===== config.mk =====
export PLATFORM = asap7
export DESIGN_NAME = snowflake_fall_ctrl
export DESIGN_NICKNAME = d
export VERILOG_FILES = /design/src/rtl/snowflake_pkg.sv /design/src/rtl/lfsr16.sv /design/src/rtl/snowflake_fall_ctrl.sv
export SDC_FILE = /design/constraint.sdc
export NUM_CORES = 1
export LEC_CHECK = 0
export ABC_AREA = 1
export BUFFER_PORTS_ARGS = -buffer_cell BUFx2_ASAP7_75t_R
export CAP_MARGIN = 20
export CORE_ASPECT_RATIO = 0.5
export CORE_MARGIN = 1.5
export CORE_UTILIZATION = 50
export CORNER = TC
export CTS_CLUSTER_SIZE = 12
export DETAILED_ROUTE_END_ITERATION = 16
export PLACE_DENSITY = 0.71
export RECOVER_POWER = 100
export SKIP_CTS_REPAIR_TIMING = 1
export SLEW_MARGIN = 25
export SYNTH_ARGS = -nofsm -noshare
export SYNTH_HDL_FRONTEND = slang
export SYNTH_SLANG_ARGS = --single-unit

===== constraint.sdc =====
# times in ps, capacitances in fF
create_clock -name clk -period 860 [get_ports clk]
set_input_delay 0 -clock clk [delete_from_list [all_inputs] [get_ports clk]]
set_output_delay 0 -clock clk [all_outputs]
set_load 5 [all_outputs]

===== src/rtl/snowflake_pkg.sv =====
// Shared types and constants for the snowflake sprite: controller FSM states,
// LFSR feedback and the colour codes understood by the sprite source.
package snowflake_pkg;

  typedef enum logic [1:0] {
    IDLE,
    RUN,
    PAUSE
  } fall_state_t;

  localparam logic [15:0] LfsrMask = 16'hB400;

  localparam logic [1:0] ColorBlue      = 2'd0;
  localparam logic [1:0] ColorLightBlue = 2'd1;
  localparam logic [1:0] ColorDarkBlue  = 2'd2;
  localparam logic [1:0] ColorMuddyBlue = 2'd3;

  // Right-shifting Galois step: the bit shifted out folds back through the mask.
  function automatic logic [15:0] lfsr_next(input logic [15:0] v);
    return v[0] ? ((v >> 1) ^ LfsrMask) : (v >> 1);
  endfunction

endpackage


===== src/rtl/lfsr16.sv =====
// 16-bit Galois LFSR with synchronous reload of the seed and a single-step enable.
module lfsr16
  import snowflake_pkg::*;
#(
  parameter logic [15:0] SEED = 16'hACE1
) (
  input  logic        clk,
  input  logic        reset_n,
  input  logic        load,
  input  logic        step,
  output logic [15:0] q
);

  always_ff @(posedge clk or negedge reset_n) begin
    if (!reset_n) begin
      q <= SEED;
    end else if (load) begin
      q <= SEED;
    end else if (step) begin
      q <= lfsr_next(q);
    end
  end

endmodule


===== src/rtl/snowflake_fall_ctrl.sv =====
// Per-frame snowflake animation: fall, pseudo-random drift, respawn at a random
// column and periodic colour cycling, all stepped on accepted frame ticks.
module snowflake_fall_ctrl
  import snowflake_pkg::*;
#(
  parameter int unsigned H_RES = 640,
  parameter int unsigned V_RES = 480,
  parameter int unsigned SPR   = 32,
  parameter logic [15:0] SEED  = 16'hACE1
) (
  input  logic        clk,
  input  logic        reset_n,
  input  logic        en,
  input  logic        restart,
  input  logic        frame_tick,
  input  logic [3:0]  speed,
  input  logic        drift_en,
  input  logic [7:0]  color_period,
  output logic [10:0] x0,
  output logic [10:0] y0,
  output logic [1:0]  ctrl,
  output logic        wrap_pulse
);

  localparam logic [10:0] XMax  = 11'(H_RES - SPR);
  localparam logic [11:0] YLim  = 12'(V_RES - SPR);
  localparam logic [10:0] XInit = 11'((H_RES - SPR) / 2);

  fall_state_t state_q, state_d;
  logic [10:0] x_q, x_d;
  logic [10:0] y_q, y_d;
  logic [1:0]  ctrl_q, ctrl_d;
  logic [7:0]  cnt_q, cnt_d;
  logic        wrap_q, wrap_d;
  logic        accept;

  logic [15:0] lfsr_q;
  logic [11:0] ny;
  logic        respawn;
  logic [10:0] lfsr_low;
  logic [10:0] respawn_x;
  logic [10:0] drift_x;
  logic [7:0]  cnt_inc;
  logic        unused_lfsr;

  lfsr16 #(
    .SEED(SEED)
  ) u_lfsr (
    .clk    (clk),
    .reset_n(reset_n),
    .load   (restart),
    .step   (accept),
    .q      (lfsr_q)
  );

  assign unused_lfsr = ^lfsr_q[14:10];

  assign ny        = {1'b0, y_q} + {8'd0, speed};
  assign respawn   = (ny >= YLim);
  // Fold the 10-bit sample into [0, XMax); valid because 2*XMax >= 1024.
  assign lfsr_low  = {1'b0, lfsr_q[9:0]};
  assign respawn_x = (lfsr_low < XMax) ? lfsr_low : (lfsr_low - XMax);
  assign drift_x   = lfsr_q[15] ? ((x_q >= XMax) ? XMax : (x_q + 11'd1))
                                : ((x_q == 11'd0) ? 11'd0 : (x_q - 11'd1));
  assign cnt_inc   = cnt_q + 8'd1;

  always_comb begin
    state_d = state_q;
    x_d     = x_q;
    y_d     = y_q;
    ctrl_d  = ctrl_q;
    cnt_d   = cnt_q;
    wrap_d  = 1'b0;
    accept  = 1'b0;

    if (restart) begin
      state_d = IDLE;
      x_d     = XInit;
      y_d     = 11'd0;
      ctrl_d  = ColorBlue;
      cnt_d   = 8'd0;
    end else begin
      unique case (state_q)
        IDLE: begin
          if (en) state_d = RUN;
        end
        RUN: begin
          if (!en) begin
            state_d = PAUSE;
          end else if (frame_tick) begin
            accept = 1'b1;
            if (respawn) begin
              y_d    = 11'd0;
              x_d    = respawn_x;
              wrap_d = 1'b1;
            end else begin
              y_d = ny[10:0];
              if (drift_en) x_d = drift_x;
            end
            if (color_period != 8'd0) begin
              if (cnt_inc == color_period) begin
                cnt_d  = 8'd0;
                ctrl_d = ctrl_q + 2'd1;
              end else begin
                cnt_d = cnt_inc;
              end
            end
          end
        end
        PAUSE: begin
          if (en) state_d = RUN;
        end
        default: state_d = IDLE;
      endcase
    end
  end

  always_ff @(posedge clk or negedge reset_n) begin
    if (!reset_n) begin
      state_q <= IDLE;
      x_q     <= XInit;
      y_q     <= 11'd0;
      ctrl_q  <= ColorBlue;
      cnt_q   <= 8'd0;
      wrap_q  <= 1'b0;
    end else begin
      state_q <= state_d;
      x_q     <= x_d;
      y_q     <= y_d;
      ctrl_q  <= ctrl_d;
      cnt_q   <= cnt_d;
      wrap_q  <= wrap_d;
    end
  end

  assign x0         = x_q;
  assign y0         = y_q;
  assign ctrl       = ctrl_q;
  assign wrap_pulse = wrap_q;

endmodule


After elaboration in Yosys (flattened, before gate mapping). Cells that the tools add are included.

Logic and storage cells: 81. Output and inout port bits: 25. Input bits: 18. Register bits after elaboration: 51.

Reductions and logical operators: 16. Add/subtract/negate cells: 6. Bitwise operators: 1. Order comparisons: 3. Muxes and demuxes: 43. Equality and inequality tests: 5.

Operator list (number): 11-bit 2-to-1 mux (15); 16-bit 2-to-1 mux (3); 8-bit 2-to-1 mux (6); 2-bit 2-to-1 mux (9); 11-bit by 4-bit adder with 12-bit output (1); 12-bit by 9-bit >= comparator with 1-bit output (second input constant) (1); 2-bit nonzero test (6); 11-bit by 1-bit adder with 11-bit output (second input constant) (1); 11-bit by 10-bit >= comparator with 1-bit output (second input constant) (1); 11-bit zero test (1); 10-bit by 10-bit subtractor with 11-bit output (second input constant) (1); 11-bit by 1-bit subtractor with 11-bit output (second input constant) (1); 10-bit < comparator (second input constant) (1); 1-bit 2-to-1 mux (9); 8-bit by 1-bit adder with 8-bit output (second input constant) (1); 8-bit equality test (1); 4-bit AND reduction (2); 8-bit nonzero test (1); 5-bit AND reduction (1); 3-bit NOT with 4-bit output (1); 2-bit one-hot mux with 2 select lines (1); 3-bit by 1-bit inequality test with 1-bit output (second input constant) (1); 3-bit inequality test (second input constant) (1); 3-bit AND reduction (1); other kinds (7) (7).

Logic depth before layout (Yosys ltp).
Word-level depth: 9. Gate-level depth with buffers: 12. Mapped depth without buffers: 12.

Hierarchy. Synthesis repeated with hierarchy kept, for this count alone.

Cell total of the unflattened synthesis: 422. Area, all modules: 54.748 um2.

Modules (own cells, without submodules): snowflake_fall_ctrl (area each 43.390 um2, sequential area each 12.510 um2, cells each 353, instances 1); lfsr16 (area each 11.358 um2, sequential area each 6.065 um2, cells each 69, instances 1).

Worst setup path after synthesis. OpenSTA, ideal clock, no wires.

Path kind: reg2reg. Start: reg y_q[1] (netlist: y0[1]). End: reg x_q[5] (netlist: x0[5]). Setup time: 27.6 ps. Data required time: 832.4 ps. Cell stages (with the launch flop): 12. Path slack: 501.7 ps. Arrival time: 330.7 ps. Period minus slack after synthesis: 358.3 ps. Buffers on the path: 1. Path through: DFFASRHQNx1 > INVx1 > FAx1 > NOR2x1 > OA21x2 > NAND2x2 > NAND2x2 > NAND2x2 > BUFx3 > OA21x2 > AOI21x1 > AOI21x1.

Longest elaborated chain between the ends: 7. Elaborated cells between the ends (all ways): 9. Classes of those cells: add/sub: 1; order compare: 1; mux: 5; reduce/logical: 2.

Ends and longest elaborated chain: from (decl) (RTL line snowflake_fall_ctrl.sv:31) `logic [10:0] y_q, y_d;`; from (signal assigned) (RTL line snowflake_fall_ctrl.sv:129) `y_q <= y_d;`; 11-bit by 4-bit adder with 12-bit output (*) (RTL line snowflake_fall_ctrl.sv:58) `assign ny = {1'b0, y_q} + {8'd0, speed};`; 12-bit by 9-bit >= comparator with 1-bit output (*) (RTL line snowflake_fall_ctrl.sv:59) `assign respawn = (ny >= YLim);`; 11-bit 2-to-1 mux (RTL line snowflake_fall_ctrl.sv:92) `if (respawn) begin`; 11-bit 2-to-1 mux (RTL line snowflake_fall_ctrl.sv:90) `end else if (frame_tick) begin`; 11-bit 2-to-1 mux (RTL line snowflake_fall_ctrl.sv:88) `if (!en) begin`; 11-bit 2-to-1 mux (RTL line snowflake_fall_ctrl.sv:83) `unique case (state_q)`; 11-bit 2-to-1 mux (RTL line snowflake_fall_ctrl.sv:76) `if (restart) begin`; to (signal assigned) (RTL line snowflake_fall_ctrl.sv:121) `x_q <= XInit;`; to (decl) (RTL line snowflake_fall_ctrl.sv:30) `logic [10:0] x_q, x_d;`.

Mark *: on every way between the ends. The rest lies on a longest branch, timed or not. The select of a mux whose other input is x is not followed. A chain may end at the register's enable or synchronous reset.

Worst setup path in the final report.
Start: reg state_q[1]. End: reg cnt_q[6].

Longest elaborated chain between the ends: 3.

Ends and longest elaborated chain: from (decl) (RTL line snowflake_fall_ctrl.sv:29) `fall_state_t state_q, state_d;`; from (signal assigned) (RTL line snowflake_fall_ctrl.sv:127) `state_q <= state_d;`; 2-bit by 1-bit equality test with 1-bit output (RTL line snowflake_fall_ctrl.sv:83); 2-bit nonzero test (no source line); 4-bit AND reduction (no source line); to (signal assigned) (RTL line snowflake_fall_ctrl.sv:131) `cnt_q <= cnt_d;`; to (decl) (RTL line snowflake_fall_ctrl.sv:33) `logic [7:0] cnt_q, cnt_d;`.

No other way between the ends.

==> impl_metrics.py <==
metrics = {
    "run_status": {
        "status": "finished, final reports clean",
    },
    "yosys": {
        "synthSimpleGateAreaFrac": 0.251,
        "ys_top_cells_by_area": "DFFASRHQNx1, OAI21x1, NOR2x1",
        "synth_area_um2": 53.0,
        "synthXorXnorAreaFrac": 0.0726,
        "ys_seq_area_frac": 0.350,
        "yosysMostFrequentCell": "INVx1",
        "synthAdderAreaFrac": 0.00385,
        "ys_ff_latch": 49,
        "async_flop_share": 1.00,
        "ys_warn_count": 1,
        "synthTopCellsByCount": "INVx1, DFFASRHQNx1, NOR2x1",
        "yosysTopAreaCell": "DFFASRHQNx1",
        "synth_ff_type": "DFFASRHQNx1",
        "syn_inst": 392,
        "syn_avg_cell_area_um2": 0.135,
        "netlist.area_leader.share": 0.350,
        "synth_compound_area_frac": 0.240,
        "synth_comb_area_leader": "simple AND/OR/NAND/NOR gates",
        "yosysUniqueCellTypes": 38,
    },
    "critical_path": {
        "crit-reg2reg-launch": "state_q[1]$_DFFE_PN0P_",
        "cp_data_arrival_time_ps": 639,
        "crit_path_end_kind": "flop",
        "r2r_setup_slack_ps": 260,
        "required_ps": 899,
        "r2r_end": "cnt_q[6]$_DFFE_PN0P_",
        "crit_start": "state_q[1]$_DFFE_PN0P_",
        "crit_type": "reg -> reg",
        "reg2reg_depth": 10,
        "cp-start-kind": "flop",
        "crit_fanout": 28,
    },
    "cells_and_area": {
        "post-route-cell-area_um2": 59.8,
        "nets": 506,
        "diodes": 0,
        "drive_gt1_frac": 0.232,
        "area_growth_pct": 12.8,
        "finalNonFillerCells": 540,
    },
    "global_route": {
        "grt_pass1_vias": 3279,
        "grt.overflow.total": 0,
        "grt_pass1_wl_um": 1600,
        "grt_max_degree": 50,
        "track_usage": 0.0663,
    },
    "power": {
        "power_density_nw_per_um2": 2170,
        "p_leak_nw": 43.6,
        "comb_power_share": 0.321,
        "p_int_w": 0.0000791,
        "switchingPower_w": 0.0000507,
        "power_frac_seq": 0.389,
        "ir_drop_v": 0.000753,
        "sw_frac_of_total": 0.390,
        "p_clk_frac": 0.291,
    },
    "placed_design": {
        "port_buffers": 40,
        "dp_hpwl_um": 756,
        "placed_area_um2": 58.4,
        "placed_cells": 520,
        "place_congestion": 0.580,
    },
    "floorplanning": {
        "die-area_um2": 181,
        "die_y_um": 10.3,
        "fp.dieW_um": 17.6,
        "core_um2": 102,
        "top_level_ports": 43,
        "row_count": 26,
        "initial_utilization": 0.520,
    },
    "clock_tree": {
        "insertion_delay_ps": 59,
        "cts_tree": "done",
        "htreeDepth": 2,
        "cts_buffers": 5,
        "cts_sinks": 49,
        "cts.clk_slew.worst_paths_ps": 28,
        "cts_root_buf": "BUFx4",
        "cts_buffer_depth": 2,
    },
    "timing": {
        "setup_tns_ps": 0,
        "report.final.hold_viol_count": 0,
        "min_period_ps": 600,
        "grt_setup_unrepaired": "no",
        "fin_crit_sh": 0.697,
        "fmax_mhz": 1670,
        "worstMarginPinSlew_ps": 255,
        "setup_viol": 0,
        "slew_violations": 0,
        "maxSlewHeadroom": 0.204,
        "finClkSkew_ps": 4.39,
    },
    "detailed_routing": {
        "num_vias": 3675,
        "vias_per_cell": 6.81,
        "drc": 0,
        "dr.pass1.iters": 3,
        "first_iter_violations": 62,
        "avgRoutedWirePerCell_um": 1.79,
        "routed_wl_um": 968,
        "drtAntennaViolNets": 0,
    },
    "min_path": {
        "hold_start": "speed[1]",
        "whs_path_depth": 5,
        "hold_path.class": "in -> reg",
        "hold_end": "y0[1]$_DFFE_PN0P_",
    },
    "run": {
        "drv_cap": 0,
    },
}
[worst max path at each step]
stage / end / slack, ps / cells after the start
5_1_grt: cnt_q[6]$_DFFE_PN0P_ / 237 / 10
2_1_floorplan: x0[5]$_DFFE_PN1P_ / 502 / 11
3_3_place_gp: cnt_q[6]$_DFFE_PN0P_ / 449 / 10
6_report: cnt_q[6]$_DFFE_PN0P_ / 260 / 10
3_5_place_dp: cnt_q[4]$_DFFE_PN0P_ / 445 / 10
4_1_cts: cnt_q[6]$_DFFE_PN0P_ / 442 / 10
[metrics by stage]
stage | worst slack (ps) | hold slack [ps] | utilization | total power (W)
global route | 237 | 6.00 | 0.586 | 0.000134
CTS | 442 | -36.5 | 0.581 | 0.000130
finish | 260 | 5.56 | 0.586 | 0.000130
global placement | 449 | 29.7 | 0.573 | 0.0000931
floorplan | 502 | -26.7 | - | 0.0000863
detailed placement | 445 | 30.3 | 0.573 | 0.0000932
[metal layers]
| metal | wire, µm | GRT usage | vias up |
|---|---|---|---|
| M7 | 0 | 0 | - |
| M6 | 0 | 0 | 0 |
| M5 | 26 | 0.0125 | 0 |
| M4 | 88 | 0.0185 | 33 |
| M3 | 457 | 0.125 | 205 |
| M2 | 396 | 0.166 | 2025 |
| M1 | - | - | 1412 |
[cell families (layout without fill, tap and decap cells)]
| group | Yosys count | count (layout) |
|---|---|---|
| simple gates | 131 | 131 |
| xor+xnor | 24 | 24 |
| buf+inv | 80 | 127 |
| flops | 49 | 49 |
| compound gates | 105 | 105 |
| fa+ha+maj | 1 | 1 |
| other cells | 2 | 51 |
[layout by cell type (no fill, tap or decap), types with 2 or more instances in the layout]
master and instances:
NOR2x1 41, OA211x2 2, TIEHIx1 49, OAI22x1 12, XNOR2x2 6, BUFx2 54, NAND2x1 37, AND2x2 10
AOI21x1 17, INVx1 64, AO22x1 8, OR3x1 9, NAND3x1 9, AO21x1 13, OAI21x1 34, DFFASRHQNx1 49
BUFx4 5, OA21x2 6, TIELOx1 2, XOR2x2 18, NAND2x2 3, AOI22x1 9, NOR3x1 3, AOI211x1 3
AND4x1 3, AND3x1 10
[worst max-delay path, stage by stage, from the launching register on]
cell	delay, ps
DFFASRHQNx1	63
INVx1	14
OR3x1	28
INVx1	13
AND3x1	74
NOR2x1	132
INVx1	102
OA21x2	74
INVx4	24
OR3x1	34
OAI22x1	13
[cell type report]
class	instances	area (µm²)
Clock buffer	7	0.758
Clock inverter	1	0.0729
Fill cell	576	42.2
Inverter	66	2.95
Multi-Input combinational cell	261	29.8
Sequential cell	49	18.6
Tap cell	52	1.52
Tie cell	51	2.23
Timing Repair Buffer	53	3.86
[flip-flops by register name, summed over array words and instances, names as in the netlist]
name        count
u_lfsr.q       16
x0             11
y0              9
cnt_q           8
ctrl            2
state_q         2
wrap_pulse      1
[power by group through the flow]
stage	Combinational [W]	Sequential (W)	Clock [W]
after global routing	0.0000440	0.0000507	0.0000397
after global placement	0.0000411	0.0000520	0
final	0.0000416	0.0000505	0.0000377
after CTS	0.0000413	0.0000505	0.0000377
after detailed placement	0.0000412	0.0000520	0
after floorplan	0.0000353	0.0000509	0
Power figures use the tool's default switching activity.
